==> src/rtl/ultrassom_controlador.sv <==
// HC-SR04 ultrasonic sequencer: trigger, echo timing, cm conversion and
// N-sample confirmed 10-20 cm window flag driving the barrier LED.
//
// state     | meaning
// IDLE      | no measurement running, waits for enable
// TRIG      | trig held high for TRIG_CYCLES
// WAIT_ECHO | waits for echo_s rise, bounded by WAIT_TIMEOUT
// MEASURE   | counts echo_s high cycles into cm
// DONE      | publishes the distance (one cycle)
// HOLDOFF   | pads the cycle out to PERIOD_CYCLES between triggers
module ultrassom_controlador #(
    parameter int TRIG_CYCLES   = 500,
    parameter int CM_CYCLES     = 2900,
    parameter int WAIT_TIMEOUT  = 1_500_000,
    parameter int MAX_CM        = 200,
    parameter int PERIOD_CYCLES = 3_000_000,
    parameter int MIN_CM        = 10,
    parameter int MAX_LIM_CM    = 20,
    parameter int CONFIRM       = 3
) (
    input  logic       clk,
    input  logic       rst,
    input  logic       enable,
    input  logic       echo,
    output logic       trig,
    output logic [7:0] distancia_cm,
    output logic       medida_valida,
    output logic       timeout,
    output logic       ocupado,
    output logic       dentro_limite,
    output logic       led
);

    localparam int TMR_W = $clog2((WAIT_TIMEOUT > TRIG_CYCLES) ? WAIT_TIMEOUT : TRIG_CYCLES) + 1;
    localparam int PER_W = $clog2(PERIOD_CYCLES) + 1;
    localparam int SUB_W = $clog2(CM_CYCLES) + 1;
    localparam int AGR_W = $clog2(CONFIRM) + 1;

    typedef enum logic [2:0] {IDLE, TRIG, WAIT_ECHO, MEASURE, DONE, HOLDOFF} state_t;

    state_t           state;
    logic             echo_m;
    logic             echo_s;
    logic [TMR_W-1:0] tmr;
    logic [PER_W-1:0] per_cnt;
    logic [SUB_W-1:0] sub_cnt;
    logic [7:0]       cm_cnt;
    logic [AGR_W-1:0] agree_cnt;
    logic             amostra;

    always_ff @(posedge clk or posedge rst) begin
        if (rst) begin
            echo_m <= 1'b0;
            echo_s <= 1'b0;
        end else begin
            echo_m <= echo;
            echo_s <= echo_m;
        end
    end

    always_ff @(posedge clk or posedge rst) begin
        if (rst) begin
            state         <= IDLE;
            tmr           <= '0;
            per_cnt       <= '0;
            sub_cnt       <= '0;
            cm_cnt        <= '0;
            trig          <= 1'b0;
            distancia_cm  <= '0;
            medida_valida <= 1'b0;
            timeout       <= 1'b0;
            ocupado       <= 1'b0;
        end else begin
            medida_valida <= 1'b0;
            timeout       <= 1'b0;
            if (per_cnt != '1)
                per_cnt <= per_cnt + 1'b1;
            case (state)
                IDLE: begin
                    if (enable) begin
                        state   <= TRIG;
                        trig    <= 1'b1;
                        ocupado <= 1'b1;
                        tmr     <= TMR_W'(TRIG_CYCLES - 1);
                        per_cnt <= '0;
                    end
                end
                TRIG: begin
                    if (tmr == '0) begin
                        trig  <= 1'b0;
                        state <= WAIT_ECHO;
                        tmr   <= TMR_W'(WAIT_TIMEOUT - 1);
                    end else begin
                        tmr <= tmr - 1'b1;
                    end
                end
                WAIT_ECHO: begin
                    // the rising cycle itself is the first counted high cycle
                    if (echo_s) begin
                        state   <= MEASURE;
                        sub_cnt <= SUB_W'(1);
                        cm_cnt  <= '0;
                    end else if (tmr == '0) begin
                        timeout <= 1'b1;
                        state   <= HOLDOFF;
                    end else begin
                        tmr <= tmr - 1'b1;
                    end
                end
                MEASURE: begin
                    if (!echo_s) begin
                        state         <= DONE;
                        distancia_cm  <= cm_cnt;
                        medida_valida <= 1'b1;
                    end else if (sub_cnt == SUB_W'(CM_CYCLES - 1)) begin
                        sub_cnt <= '0;
                        if (cm_cnt != 8'hFF)
                            cm_cnt <= cm_cnt + 1'b1;
                        if (cm_cnt == 8'(MAX_CM - 1)) begin
                            timeout <= 1'b1;
                            state   <= HOLDOFF;
                        end
                    end else begin
                        sub_cnt <= sub_cnt + 1'b1;
                    end
                end
                DONE: begin
                    state <= HOLDOFF;
                end
                HOLDOFF: begin
                    if (per_cnt >= PER_W'(PERIOD_CYCLES - 1)) begin
                        if (enable) begin
                            state   <= TRIG;
                            trig    <= 1'b1;
                            tmr     <= TMR_W'(TRIG_CYCLES - 1);
                            per_cnt <= '0;
                        end else begin
                            state   <= IDLE;
                            ocupado <= 1'b0;
                        end
                    end
                end
                default: begin
                    state   <= IDLE;
                    trig    <= 1'b0;
                    ocupado <= 1'b0;
                end
            endcase
        end
    end

    // distancia_cm is already updated while medida_valida is high; a timeout is an out sample
    assign amostra = medida_valida &&
                     (distancia_cm >= 8'(MIN_CM)) && (distancia_cm <= 8'(MAX_LIM_CM));

    always_ff @(posedge clk or posedge rst) begin
        if (rst) begin
            agree_cnt     <= '0;
            dentro_limite <= 1'b0;
        end else if (medida_valida || timeout) begin
            if (amostra == dentro_limite) begin
                agree_cnt <= '0;
            end else if (agree_cnt == AGR_W'(CONFIRM - 1)) begin
                agree_cnt     <= '0;
                dentro_limite <= ~dentro_limite;
            end else begin
                agree_cnt <= agree_cnt + 1'b1;
            end
        end
    end

    assign led = dentro_limite;

endmodule

==> config.mk <==
export PLATFORM = asap7
export DESIGN_NAME = ultrassom_controlador
export DESIGN_NICKNAME = d
export VERILOG_FILES = /design/src/rtl/ultrassom_controlador.sv
export SDC_FILE = /design/constraint.sdc
export NUM_CORES = 1
export LEC_CHECK = 0
export BUFFER_PORTS_ARGS = -buffer_cell BUFx4_ASAP7_75t_R
export CORE_MARGIN = 2.5
export CORE_UTILIZATION = 50
export CORNER = WC
export CTS_BUF_LIST = BUFx8_ASAP7_75t_R BUFx16f_ASAP7_75t_R
export DETAILED_ROUTE_END_ITERATION = 12
export MAX_ROUTING_LAYER = M5
export PLACE_DENSITY = 0.78
export SLEW_MARGIN = 25
export SYNTH_ARGS = -nofsm -noshare
export SYNTH_HDL_FRONTEND = slang
export SYNTH_SLANG_ARGS = --single-unit
==> constraint.sdc <==
# times in ps, capacitances in fF
create_clock -name clk -period 705 [get_ports clk]
set_clock_uncertainty 15 [all_clocks]
set_input_delay 176.25 -clock clk [delete_from_list [all_inputs] [get_ports clk]]
set_output_delay 176.25 -clock clk [all_outputs]
set_load 10 [all_outputs]
== Word-level counts from Yosys, hierarchy flattened ==
Cells that the tools add are included.

* Output and inout port bits: 14
* Bits in latches: 0
* Register bits after elaboration: 87
* Memories: 0
* Memory bits (writable): 0
* Bits in read-only memories: 0

* Bitwise operators: 5
* Equality and inequality tests: 24
* Divide/modulo/power cells: 0
* $lt $le $gt $ge: 3
* Shifts and indexed selects: 0
* Reductions and logical operators: 17
* Add/subtract/negate cells: 5
* $mul: 0
* Mux-type cells: 47

{| class="wikitable"
|+ Operator list
! cell !! count
|-
| two-way mux 22 bit || 5
|-
| one-hot mux 22 bit (4 select lines) || 1
|-
| two-way mux 23 bit || 3
|-
| one-hot mux 23 bit (2 select lines) || 1
|-
| two-way mux 13 bit || 3
|-
| two-way mux 8 bit || 4
|-
| two-way mux 3 bit || 10
|-
| one-hot mux 13 bit (2 select lines) || 1
|-
| adder 23 x 1 -> 23 bit (second input constant) || 1
|-
| >= comparator 23 x 22 -> 1 bit (second input constant) || 1
|-
| inequality test 23 bit (second input constant) || 1
|-
| zero test 22 bit || 1
|-
| subtractor 22 x 1 -> 22 bit (second input constant) || 1
|-
| inequality test 2 bit (second input constant) || 10
|-
| one-hot mux 3 bit (6 select lines) || 1
|-
| one-hot mux 8 bit (2 select lines) || 1
|-
| two-way mux 1 bit || 14
|-
| adder 13 x 1 -> 13 bit (second input constant) || 1
|-
| equality test 13 x 12 -> 1 bit (second input constant) || 1
|-
| equality test 3 x 2 -> 1 bit (second input constant) || 3
|-
| inequality test 3 bit (second input constant) || 3
|-
| AND reduction 3 bit || 3
|-
| adder 8 x 1 -> 8 bit (second input constant) || 1
|-
| equality test 8 bit (second input constant) || 1
|-
| other kinds (22) || 29
|}

== Depth between registers and ports, before layout ==
Gate-level depths: netlist (run 1).

* Depth after elaboration: 6
* Gate-level depth with buffers: 9
* Mapped depth without buffers: 6

== Least setup slack after synthesis (run 1) ==
Ideal clock, no wire load.

* Kind: reg2reg
* From: register per_cnt[0]
* To: register per_cnt[19]
* Clock period less this slack: 576.6 ps
* Data required time: 656.7 ps
* Path slack: 128.4 ps
* Library setup time: 33.3 ps
* Path buffers: 1
* Arrival time: 528.3 ps
* Cell stages (with the launch flop): 8
* Cells stage by stage: DFFASRHQNx1 -> OR5x2 -> OR4x1 -> BUFx6f -> OR4x1 -> OR5x1 -> XNOR2x1 -> AND2x4

* Word-level cells in the longest chain between the ends: 5
* Elaborated cells on any way between the ends: 7

{| class="wikitable"
|+ Ends and longest elaborated chain
! what !! line !! source
|-
| from (decl) || 45 || <nowiki>logic [PER_W-1:0] per_cnt;</nowiki>
|-
| from (signal assigned) || 77 || <nowiki>per_cnt <= per_cnt + 1'b1;</nowiki>
|-
| adder 23 x 1 -> 23 bit or inequality test 23 bit (tied branches) || 77, 76 ||
|-
| two-way mux 23 bit || 76 || <nowiki>if (per_cnt != '1)</nowiki>
|-
| two-way mux 23 bit || 80, 132 ||
|-
| two-way mux 23 bit || 131 || <nowiki>if (per_cnt >= PER_W'(PERIOD_CYCLES - 1)) begin</nowiki>
|-
| one-hot mux 23 bit (2 select lines) (*) || 78 || <nowiki>case (state)</nowiki>
|}

Every way passes the cells marked *; elsewhere a longest branch is shown, timed or not.
A chain may end at the register's enable or synchronous reset.

== Final worst setup path (run 1) ==
* From: register per_cnt[0]
* To: register per_cnt[2]

The elaborated chain is that of the path after synthesis.

==> results.txt, run 1 <==
* Outcome: finished clean
* Placer congestion estimate: 0.617
- Crit path DAT: 657 ps
- Number of global-route vias before repair: 4652
- The clock tree synthesis step divided the H-tree into 3 levels.
- Counting the buffers created by CTS gives 9.
- Kind of path behind the tightest hold check: reg -> reg
- Busiest grt layer: M2
- Final nets: 619
* Count of mapped cells out of synthesis: 515
- Register-to-register setup slack: 82 ps
- Power density relative to cell area: 1870 mW/mm^2
- Remaining antenna violation count after routing: 0
* Overflow left after global routing: 0
- Pin placement for this block handled 18 I/O pins.
- The netlist uses 38 different library cells.
- On the critical path, the stage with the largest delay is an instance of DFFASRHQNx1_ASAP7_75t_R.
- Remaining design rule violation count: 0
- Total global-route track usage: about 7.1%
- Measured against its own limit, the worst slew margin works out to between 30% and 40%.
- Transition at the pin with the smallest max-transition slack: between 200 and 250 ps
- Clock transition at the registers of the reported paths: between 20 and 30 ps
* Max Cap Viol: 0
- For the final routed database, the setup TNS stands at 0 ps.
* Maximum number of pins on one net before global-route repair: 68
- Share of cells above drive strength 1: 24.4%
- The clock passes through at most 2 buffers.
- Worst voltage drop across the vdd grid: 0.00106 V
- The clock period could shrink to 623 ps.
- Core ar.: 144 sq um
* Cell breakdown of the critical path: OR5x2 -> OR4x1 -> NOR3x1 -> BUFx2 -> OR3x1 -> XOR2x2 -> AND2x2
* Hold-critical path depth: 1
* Internal power component: 0.111 mW
- R2R Path Start: per_cnt[0]
* Maximum net fanout on the critical path: 10
* First-pass GRT wire length: between 2000 and 2500 microns
- The analysis attributes to cell leakage a power of 967 nW.
- Required time of the worst setup path: 739 ps
- After clock tree synthesis, the flow added hold-fix buffers numbering 0.
* Buffers inserted during post-CTS setup optimization: 0
- Diode insertion count for antenna repair: 0
* Register area share after synthesis: about 44%
- The worst setup path is captured at a flip-flop.
* WL final: 1340 microns
- After the first detailed-routing iteration, the DRC count stood at 110.
- Sequential cell fraction of total power: 44.4%
- For this run, the top clock speed supported by timing is around 1.6 GHz.
* First-pass iteration count of the detailed router: 4
* Routed via count: 5117
* Worst Hold Slack: 53.9 ps
* Chip Height: 17.2 microns
- The number of gates resized after CTS was 0.
- From left edge to right edge, the die measures 17.2 microns.
- Per report_power, the clock group accounts for 51.0% of the total.
* Yosys Warn Count: 1
* Total Die Area: approximately 300 sq um
- HPWL reported at the end of detailed placement: about 940 microns
* Depth of the most critical reg-to-reg path: 7
- Setup violations remaining at the end of the flow were counted as 0.
- The endpoint identified for the worst register-to-register timing path is per_cnt[2].
- Global-route track usage on M4: 1.43%
* CTS tree: done
- Post-Syn Area: 74.4 sq um
- The number of slew-limit violations in the final report is 0.
- Delay contributed by the slowest stage of the critical path: 121 ps
- CTS saw 87 sinks.
- Switching component of the power: 0.0456 mW
- Port bufs: 17
* Clock Tree Root: BUFx8_ASAP7_75t_R
- The worst setup path is launched from a flip-flop.
* Initial core utilization: 51.5%
- Worst Hold End: echo_s
* Worst hold path startpoint: echo_m
- Worst-Skew Late Latency: 78 ps
- Post-detailed-route via-to-cell ratio: 7.23
- The final number of hold-violating endpoints came to 0.
- Row Count: 44
* Fin crit share: around nine tenths
- Mean instance size in the synthesized netlist: 0.144 sq um
- Number of flip-flops and latches in the synthesized netlist: 87
* Leading cell types in the layout, fill and taps excluded: 87 x DFFASRHQNx1_ASAP7_75t_R, 87 x TIEHIx1_ASAP7_75t_R, 54 x INVx1_ASAP7_75t_R
- Global routing used roughly an eighth of the available M2 tracks.
- Share of power burned in combinational logic: under 10%
* Average routed wire per standard cell: around 1.9 microns
- M3 routing resource usage after global routing: 10.9%
* Unrepaired setup endpoints after global routing: no
- Switching part of the total power: 28.9%
- Critical path class: reg -> reg
- The area growth from synthesis to layout is 13.2%.
## flip-flops by register name, summed over array words and instances, names as in the netlist
name	count
agree_cnt	3
medida_valida	1
distancia_cm	8
cm_cnt	8
echo_m	1
sub_cnt	13
dentro_limite	1
per_cnt	23
timeout	1
state	3
ocupado	1
tmr	22
echo_s	1
trig	1
## logic make-up after synthesis
logic type      Yosys count  share of synthesized area [%]
buf+inv                  80                           5.82
flops                    87                           44.4
compound gates          100                           16.2
other cells               1                         0.0588
simple gates            228                           29.5
fa+ha+maj                 1                          0.176
xor+xnor                 18                           3.92
## final cells by class
| cell class | instances | area, sq um |
|---|---|---|
| Timing Repair Buffer | 29 | 3.19 |
| Fill cell | 709 | 60.2 |
| Sequential cell | 87 | 33.0 |
| Tap cell | 88 | 2.57 |
| Inverter | 54 | 2.41 |
| Multi-Input combinational cell | 347 | 37.0 |
| Tie cell | 87 | 3.81 |
| Clock buffer | 10 | 1.75 |
| Clock inverter | 6 | 0.437 |
## how the worst max path moves through the flow
stage                          start           end  slack [ps]  cells past startpoint
after floorplan                  rst  agree_cnt[0]         110                      1
after global placement    per_cnt[0]    per_cnt[2]         106                      7
after detailed placement  per_cnt[0]    per_cnt[2]          88                      7
after CTS                 per_cnt[0]    per_cnt[2]          85                      7
after global routing      per_cnt[0]    per_cnt[2]          66                      7
final                     per_cnt[0]    per_cnt[2]          82                      7
## synth_stat cells
master	n	area share, %
XOR2x2_ASAP7_75t_R	9	1.9
AND3x1_ASAP7_75t_R	44	5.2
OR4x2_ASAP7_75t_R	2	0.31
AOI211x1_ASAP7_75t_R	2	0.47
AO221x1_ASAP7_75t_R	1	0.20
OAI21x1_ASAP7_75t_R	8	1.3
OAI22x1_ASAP7_75t_R	7	1.4
NOR3x1_ASAP7_75t_R	5	1.1
AO22x1_ASAP7_75t_R	1	0.18
AO31x2_ASAP7_75t_R	6	1.9
NOR2x1_ASAP7_75t_R	10	1.2
AND5x1_ASAP7_75t_R	12	1.9
AOI22x1_ASAP7_75t_R	1	0.20
DFFASRHQNx1_ASAP7_75t_R	87	44
MAJx2_ASAP7_75t_R	1	0.18
OR5x2_ASAP7_75t_R	1	0.18
OR3x1_ASAP7_75t_R	23	2.7
AND4x1_ASAP7_75t_R	21	2.9
NAND3x1_ASAP7_75t_R	3	0.65
INVx1_ASAP7_75t_R	54	3.2
OA21x2_ASAP7_75t_R	27	3.7
OR4x1_ASAP7_75t_R	19	2.6
OA22x2_ASAP7_75t_R	2	0.39
BUFx6f_ASAP7_75t_R	1	0.20
NAND2x1_ASAP7_75t_R	42	4.9
OA211x2_ASAP7_75t_R	13	2.0
OR5x1_ASAP7_75t_R	10	1.6
OR2x2_ASAP7_75t_R	9	1.1
AOI21x1_ASAP7_75t_R	8	1.3
AO21x1_ASAP7_75t_R	20	2.4
TIEHIx1_ASAP7_75t_R	1	0.059
AO32x1_ASAP7_75t_R	2	0.31
XNOR2x1_ASAP7_75t_R	2	0.47
BUFx2_ASAP7_75t_R	25	2.5
AND2x4_ASAP7_75t_R	1	0.20
AND2x2_ASAP7_75t_R	26	3.1
XNOR2x2_ASAP7_75t_R	7	1.5
OA31x2_ASAP7_75t_R	2	0.59
## metrics by stage
step | std cells | setup WS [ps] | util [%] | power, mW | area [sq um]
after floorplan | 601 | 110 | - | 0.0772 | 78.1
after global placement | 688 | 106 | 56.2 | 0.0782 | 81.2
after detailed placement | 688 | 88.3 | 56.2 | 0.0782 | 81.2
after CTS | 704 | 84.5 | 57.7 | 0.158 | 83.4
after global routing | 708 | 65.9 | 58.3 | 0.163 | 84.1
final | 708 | 82.4 | 58.3 | 0.158 | 84.1
## critical path: cells and delay by family, from the launching register on
kind                   cells  cell delay (ps)
buffers and inverters      1               64
flip-flops                 1              121
AND/OR/NAND/NOR            5              352
XOR/XNOR                   1               38
## metal layers
layer / wire length [microns] / up-vias
M4: 111 / 24
M7: 0 / -
M3: 674 / 279
M5: 24 / 0
M6: 0 / 0
M2: 524 / 2867
M1: - / 1947
## power by group through the flow
stage | sequential, mW | combinational (mW) | clock (mW)
after floorplan | 0.0719 | 0.00530 | 0
after global placement | 0.0718 | 0.00639 | 0
after detailed placement | 0.0718 | 0.00643 | 0
after CTS | 0.0700 | 0.00643 | 0.0815
after global routing | 0.0699 | 0.00795 | 0.0850
final | 0.0700 | 0.00735 | 0.0804
Power figures use the tool's default switching activity.
==> inputs of run 2 (changes only) <==
--- a/config.mk
+++ b/config.mk
@@ -7,12 +7,12 @@
 export LEC_CHECK = 0
 export BUFFER_PORTS_ARGS = -buffer_cell BUFx4_ASAP7_75t_R
 export CORE_MARGIN = 2.5
-export CORE_UTILIZATION = 50
+export CORE_UTILIZATION = 40
 export CORNER = WC
 export CTS_BUF_LIST = BUFx8_ASAP7_75t_R BUFx16f_ASAP7_75t_R
 export DETAILED_ROUTE_END_ITERATION = 12
 export MAX_ROUTING_LAYER = M5
-export PLACE_DENSITY = 0.78
+export PLACE_DENSITY = 0.67
 export SLEW_MARGIN = 25
 export SYNTH_ARGS = -nofsm -noshare
 export SYNTH_HDL_FRONTEND = slang
==> results.txt, run 2 (synthesized netlist as in run 1, its figures left out) <==
- Outcome: finished clean
- Maximum net fanout on the critical path: 15 (+5)
- The proportion of layout cells with a drive suffix above 1 was 24.0% (-0.33 points).
* Layout-stage area growth over the synthesis result: 12.5%
* Fin crit share: 87.2% (-1.1 points)
- Max FFs per register: 23 (unchanged)
- TritonCTS built the clock tree.
- Overflow left after global routing: 0 (unchanged)
- The number of standard cells in the final layout excluding fillers came to 714 (+0.85%).
* Kind of path behind the tightest hold check: reg -> reg
- The count of buffers from port buffering was 17 (unchanged).
- Endpoint of the worst register-to-register path: per_cnt[19]
- Crit path DAT: 649 ps (-8 ps)
- Leading cell types in the layout, fill and taps excluded: 87 x DFFASRHQNx1_ASAP7_75t_R, 87 x TIEHIx1_ASAP7_75t_R, 53 x INVx1_ASAP7_75t_R
- Worst-case headroom to the max-slew limit: 31.9% (+0.78 points)
- Maximum level of the CTS H-tree: 3 (unchanged)
- Hold-fix buffers, CTS: 0 (unchanged)
- The worst setup path is launched from a flip-flop.
- Ranked by flip-flop count, first place goes to per_cnt.
* Total clock sinks: 87 (unchanged)
* Length of routed M3 wiring: 706 microns (+4.7%)
- First-pass iteration count of the detailed router: 4 (unchanged)
* Register-to-register setup slack: 90 ps (+8 ps)
* Worst-Skew Late Latency: 79 ps (about the same)
- Traced cell by cell, the critical path runs through OR5x2 -> OR4x1 -> NOR3x1 -> OR5x1 -> XNOR2x1 -> AND2x4.
* Final nets: 615 (-0.65%)
* Initial core utilization: 41.5% (-10 points)
- The total design power came to 0.157 mW (-0.62%).
- The endpoint required time on the critical path was 740 ps (about the same).
- Register area: 33.0 sq um (unchanged)
- Max Clk Rate: 1.63 GHz (+1.3%)
* Worst voltage drop across the vdd grid: 0.00116 V (+8.6%)
* Post-detailed-route via-to-cell ratio: 7.26 (+0.52%)
* Delay contributed by the slowest stage of the critical path: 119 ps (about the same)
- Among all stages on the critical path, the largest delay is contributed by DFFASRHQNx1_ASAP7_75t_R.
- The number of placed I/O pins came to 18 (unchanged).
* Cell leakage power: 947 nW (-2.0%)
- Core ar.: 179 sq um (+24%)
- Setup repair after global routing left no endpoint under its margin.
- The depth of the most critical reg-to-reg path was 6 (-1).
- The worst hold slack after final layout came to 53.7 ps (-0.180 ps).
- The cell area power density is 1870 mW/mm^2 (about the same).
* Number of global-route vias before repair: 4731 (+1.7%)
- The total wire length after detailed routing was 1370 microns (+2.5%).
- Clock Tree Root: BUFx8_ASAP7_75t_R
- Area occupied by multi-input gates: 37.0 sq um (unchanged)
- Final hold vios: 0 (unchanged)
* Worst hold path startpoint: echo_m
* HPWL reported at the end of detailed placement: 967 microns (+2.5%)
* Placed instance count: 698 (+1.5%)
* Maximum number of pins on one net before global-route repair: 53 (-22%)
* Largest buffer count on any clock path: 2 (unchanged)
* R2R Path Start: per_cnt[0]
- The worst setup path is of the reg -> reg kind.
- The transition time at the pin with the least slew margin came to 218 ps (-2.51 ps).
- The remaining antenna violation count is 0 (unchanged).
- Filler cell count in the final layout: 879 (+24%)
- Total global-route track usage: 6.29% (-0.82 points)
- The die width came to 18.6 microns (+8.4%).
* DRC marker count from the first detailed-route iteration: 167 (+52%)
- Amount of wire on M4 after detailed routing: 85 microns (-23%)
- The number of slew-limit violations in the final report was 0 (unchanged).
* Placer congestion estimate: 0.573 (-7.2%)
- Buffers inserted during post-CTS setup optimization: 0 (unchanged)
* Fin crit period: 615 ps (-8.10 ps)
- Endpoint class of the critical path: flip-flop
- Max Cap Viol: 0 (unchanged)
- The number of standard-cell rows in the floorplan was 49 (+11%).
- Setup violation total in the final timing report: 0 (unchanged)
- Routed via count: 5187 (+1.4%)
- The final routed wire length divided by cell count was 1.92 microns (+1.7%).
- M2 Routed Length: 560 microns (+6.9%)
- Clock transition at the registers of the reported paths: 26 ps (about the same)
- Number of buffers created by CTS: 9 (unchanged)
* Hold-critical path depth: 1 (unchanged)
- Total negative setup slack: 0 ps (unchanged)
- Remaining design rule violation count: 0 (unchanged)
- The overall die height was 18.6 microns (+8.4%).
- The quantity of gates resized following cts was 0 (unchanged).
* First-pass GRT wire length: 2250 microns (+2.2%)
- The largest registers in the layout are per_cnt x23, tmr x22, sub_cnt x13.
- Diode insertion count for antenna repair: 0 (unchanged)
- The worst hold path terminates at echo_s.
* Total Die Area: 347 sq um (+17%)
==> run 2: worst max path at each step <==
stage / startpoint / end / slack (ps)
final: per_cnt[0] / per_cnt[19] / 90
after global routing: per_cnt[0] / per_cnt[19] / 73
after CTS: per_cnt[0] / per_cnt[19] / 91
after detailed placement: per_cnt[0] / per_cnt[19] / 98
after global placement: per_cnt[0] / per_cnt[19] / 107
after floorplan: rst / agree_cnt[0] / 110
==> run 2: worst max-delay path: cells and delay by family (launching register included) <==
| kind | cells | cell delay (ps) |
|---|---|---|
| xor+xnor | 1 | 37 |
| flops | 1 | 119 |
| simple gates | 5 | 412 |
==> run 2: report_power, final <==
group          switching [mW]  internal, mW  total (mW)
logic                 0.00519      0.000721     0.00664
registers            0.000160        0.0696      0.0699
clock network          0.0424        0.0377      0.0802
total                  0.0478         0.108       0.157
==> run 2: routing by layer <==
metal	track usage, %	share of wire, %	up-vias
M5	0.880	1.2	0
M4	1.60	6.2	22
M6	-	0	0
M2	11.2	41	3007
M3	9.75	52	219
M7	-	0	-
M1	-	-	1939
==> run 2: stage by stage <==
| stage | area (sq um) | utilization [%] | setup WS, ps |
|---|---|---|---|
| finish | 83.6 | 46.6 | 90.5 |
| global route | 83.6 | 46.6 | 72.6 |
| CTS | 83.6 | 46.6 | 91.5 |
| detailed placement | 81.5 | 45.4 | 97.8 |
| global placement | 81.5 | 45.4 | 107 |
| floorplan | 78.1 | - | 110 |
==> run 2: final cells by class <==
cell class / instances / share of cell area, %
clock buffers: 9 / 1.88
flip-flops and latches: 87 / 39.4
well taps: 98 / 3.42
repair buffers: 25 / 2.88
clock inverters: 7 / 0.697
inverters: 54 / 2.88
multi-input cells: 347 / 44.3
tie cells: 87 / 4.55
==> inputs of run 3 (changes only) <==
--- a/config.mk
+++ b/config.mk
@@ -11,8 +11,8 @@
 export CORNER = WC
 export CTS_BUF_LIST = BUFx8_ASAP7_75t_R BUFx16f_ASAP7_75t_R
 export DETAILED_ROUTE_END_ITERATION = 12
-export MAX_ROUTING_LAYER = M5
 export PLACE_DENSITY = 0.67
+export REMOVE_ABC_BUFFERS = 1
 export SLEW_MARGIN = 25
 export SYNTH_ARGS = -nofsm -noshare
 export SYNTH_HDL_FRONTEND = slang
==> results.txt, run 3 (synthesized netlist as in run 1, its figures left out) <==
- Buffers inserted during post-CTS setup optimization: 0 (unchanged)
- The remaining antenna violation count came to 0 (unchanged).
- Maximum number of pins on one net before global-route repair: 65 (+23%)
- The final routed wire length divided by cell count came to 1.93 microns (+0.53%).
* Critical path class: reg -> reg
* Post-CTS resize count: 0 (unchanged)
* Placer congestion estimate: 0.538 (-6.1%)
- Final hold vios: 0 (unchanged)
- Regs by FF count: per_cnt x23, tmr x22, sub_cnt x13
- The starting DRC count in detailed routing is 159 (-4.8%).
- The relative contribution of sequential cells to total power is 43.5% (-1.1 points).
- Layout-stage area growth over the synthesis result: 14.3%
- Number of global-route vias before repair: 4687 (-0.93%)
- Switching part of the total power: 31.1% (+0.63 points)
- Routed via count: 5171 (-0.31%)
- Leading cell types in the layout, fill and taps excluded: 87 x DFFASRHQNx1_ASAP7_75t_R, 87 x TIEHIx1_ASAP7_75t_R, 53 x INVx1_ASAP7_75t_R
* Max FFs per register: 23 (unchanged)
* Final instance area: 85.0 sq um (+1.7%)
* Initial core utilization: 41.5% (unchanged)
* Total Die Area: 347 sq um (unchanged)
- Internal power component: 0.110 mW (+1.6%)
- STA classifies the critical path endpoint as a flip-flop.
* Worst-Skew Late Latency: 79 ps (about the same)
- The count of buffers from port buffering came to 17 (unchanged).
* Chip Height: 18.6 microns (unchanged)
* First-pass GRT wire length: 2270 microns (+0.93%)
- Final nets: 619 (+0.65%)
* Power density relative to cell area: 1890 mW/mm^2 (+0.87%)
- Transition at the pin with the smallest max-transition slack: 216 ps (-2.33 ps)
- The number of slew-limit violations in the final report came to 0 (unchanged).
* Worst-case headroom to the max-slew limit: 32.6% (+0.73 points)
- Cell leakage power: 969 nW (+2.3%)
- The max-capacitance violation count is 0 (unchanged).
- First-pass iteration count of the detailed router: 3 (-1)
* Placed cell areas: 81.5 sq um (unchanged)
* Maximum level of the CTS H-tree: 3 (unchanged)
- The data arrival at the endpoint of the critical path was 664 ps (+15 ps).
- The worst path setup slack after routing is 76.0 ps (-14.5 ps).
- Clock Tree Root: BUFx8_ASAP7_75t_R
* Total clock sinks: 87 (unchanged)
- Clock network fraction of total power: 51.8% (+0.6 points)
- Die extent in x: 18.6 microns (unchanged)
- Worst Hold Slack: 52.0 ps (-1.70 ps)
- The final period utilization is 89.2% (+2.1 points).
- The flow ran to the end, and the final reports show no timing, DRC or antenna violations.
- The setup slack after placement was 86.6 ps (-11.1 ps).
- The ratio of routed vias to standard cells was 7.20 (-0.86%).
* Worst voltage drop across the vdd grid: 0.000827 V (-29%)
- The proportion of layout cells with a drive suffix above 1 was 24.5% (+0.49 points).
* CP startpoint kind: flip-flop
- Switching component of the power: 0.0500 mW (+4.6%)
- Power, Total: 0.161 mW (+2.5%)
- The number of clock buffers inserted by TritonCTS is 9 (unchanged).
- Kind of path behind the tightest hold check: reg -> reg
- Total global-route track usage: 4.89% (-1.4 points)
- Diode insertion count for antenna repair: 0 (unchanged)
- WL final: 1380 microns (+1.1%)
* Required time of the worst setup path: 740 ps (about the same)
* Largest buffer count on any clock path: 2 (unchanged)
- The post-layout utilization of the core is 47.4% (+0.77 points).
* Setup violation total in the final timing report: 0 (unchanged)
- The register clock-pin slew on the reported worst setup and hold paths is 27 ps (about the same).
- The proportion of power drawn by combinational gates was 4.7% (+0.5 points).
- The number of remaining DRC errors is 0 (unchanged).
- The detailed-placement wirelength estimate is 975 microns (+0.79%).
* Row Count: 49 (unchanged)
- Fin crit period: 629 ps (+14.5 ps)
- The register with the most flip-flops in the final layout is per_cnt.
- Maximum net fanout on the critical path: 15 (unchanged)
* Core ar.: 179 sq um (unchanged)
- # IOs: 18 (unchanged)
* CTS tree: done
- The number of buffers inserted by hold repair at cts is 0 (unchanged).
- The maximum operating frequency came to 1.59 GHz (-2.3%).
* Overflow left after global routing: 0 (unchanged)
- Setup repair after global routing left no endpoint under its margin.
## run 3: changes by cell type in the layout (fill, tap and decap cells not counted)
cell and change:
INVx6_ASAP7_75t_R -1, BUFx16f_ASAP7_75t_R +2, CKINVDCx6p67_ASAP7_75t_R +1, INVx5_ASAP7_75t_R +1, CKINVDCx5p33_ASAP7_75t_R +1, BUFx4f_ASAP7_75t_R +2
INVx2_ASAP7_75t_R -1, INVx4_ASAP7_75t_R -1
## run 3: worst paths after layout
path,start,to,slack [ps],depth (start not counted)
worst max-delay path,per_cnt[0],per_cnt[19],76,6
worst min-delay path,echo_m,echo_s,52,1
worst max register to register,per_cnt[0],per_cnt[19],76,6
worst min register to register,echo_m,echo_s,52,1
max in group asynchronous,rst,sub_cnt[2],455,4
min in group asynchronous,rst,per_cnt[12],100,2
## run 3: through the flow
stage,TNS [ps],std cells
global placement,0,698
floorplan,-683,575
global route,0,718
CTS,0,714
detailed placement,0,698
finish,0,718
## run 3: area by class of cell
type	count	area, sq um
fill	911	94.3
inverter	54	2.41
clock buffer	9	1.57
sequential	87	33.0
clock inverter	7	1.09
timing repair buffer	29	3.28
multi-input combinational	347	37.0
tap	98	2.86
tie	87	3.81
## run 3: critical path, stage by stage (launching register included)
cell and delay [ps]:
DFFASRHQNx1_ASAP7_75t_R 124, OR5x2_ASAP7_75t_R 107, OR4x1_ASAP7_75t_R 107, NOR3x1_ASAP7_75t_R 98, OR5x1_ASAP7_75t_R 77, XNOR2x1_ASAP7_75t_R 37
AND2x4_ASAP7_75t_R 31
## run 3: metal layers
layer  GRT usage [%]  routed length [microns]
M7                 0                        0
M6                 0                        0
M5              1.44                       29
M4              1.07                       90
M3              9.88                      708
M2              11.4                      556
## run 3: power groups by stage
stage	combinational (mW)	clock, mW	sequential [mW]
2_1_floorplan	0.00524	0	0.0719
3_3_place_gp	0.00655	0	0.0718
3_5_place_dp	0.00659	0	0.0718
4_1_cts	0.00659	0.0849	0.0699
5_1_grt	0.00817	0.0886	0.0699
6_report	0.00755	0.0833	0.0699
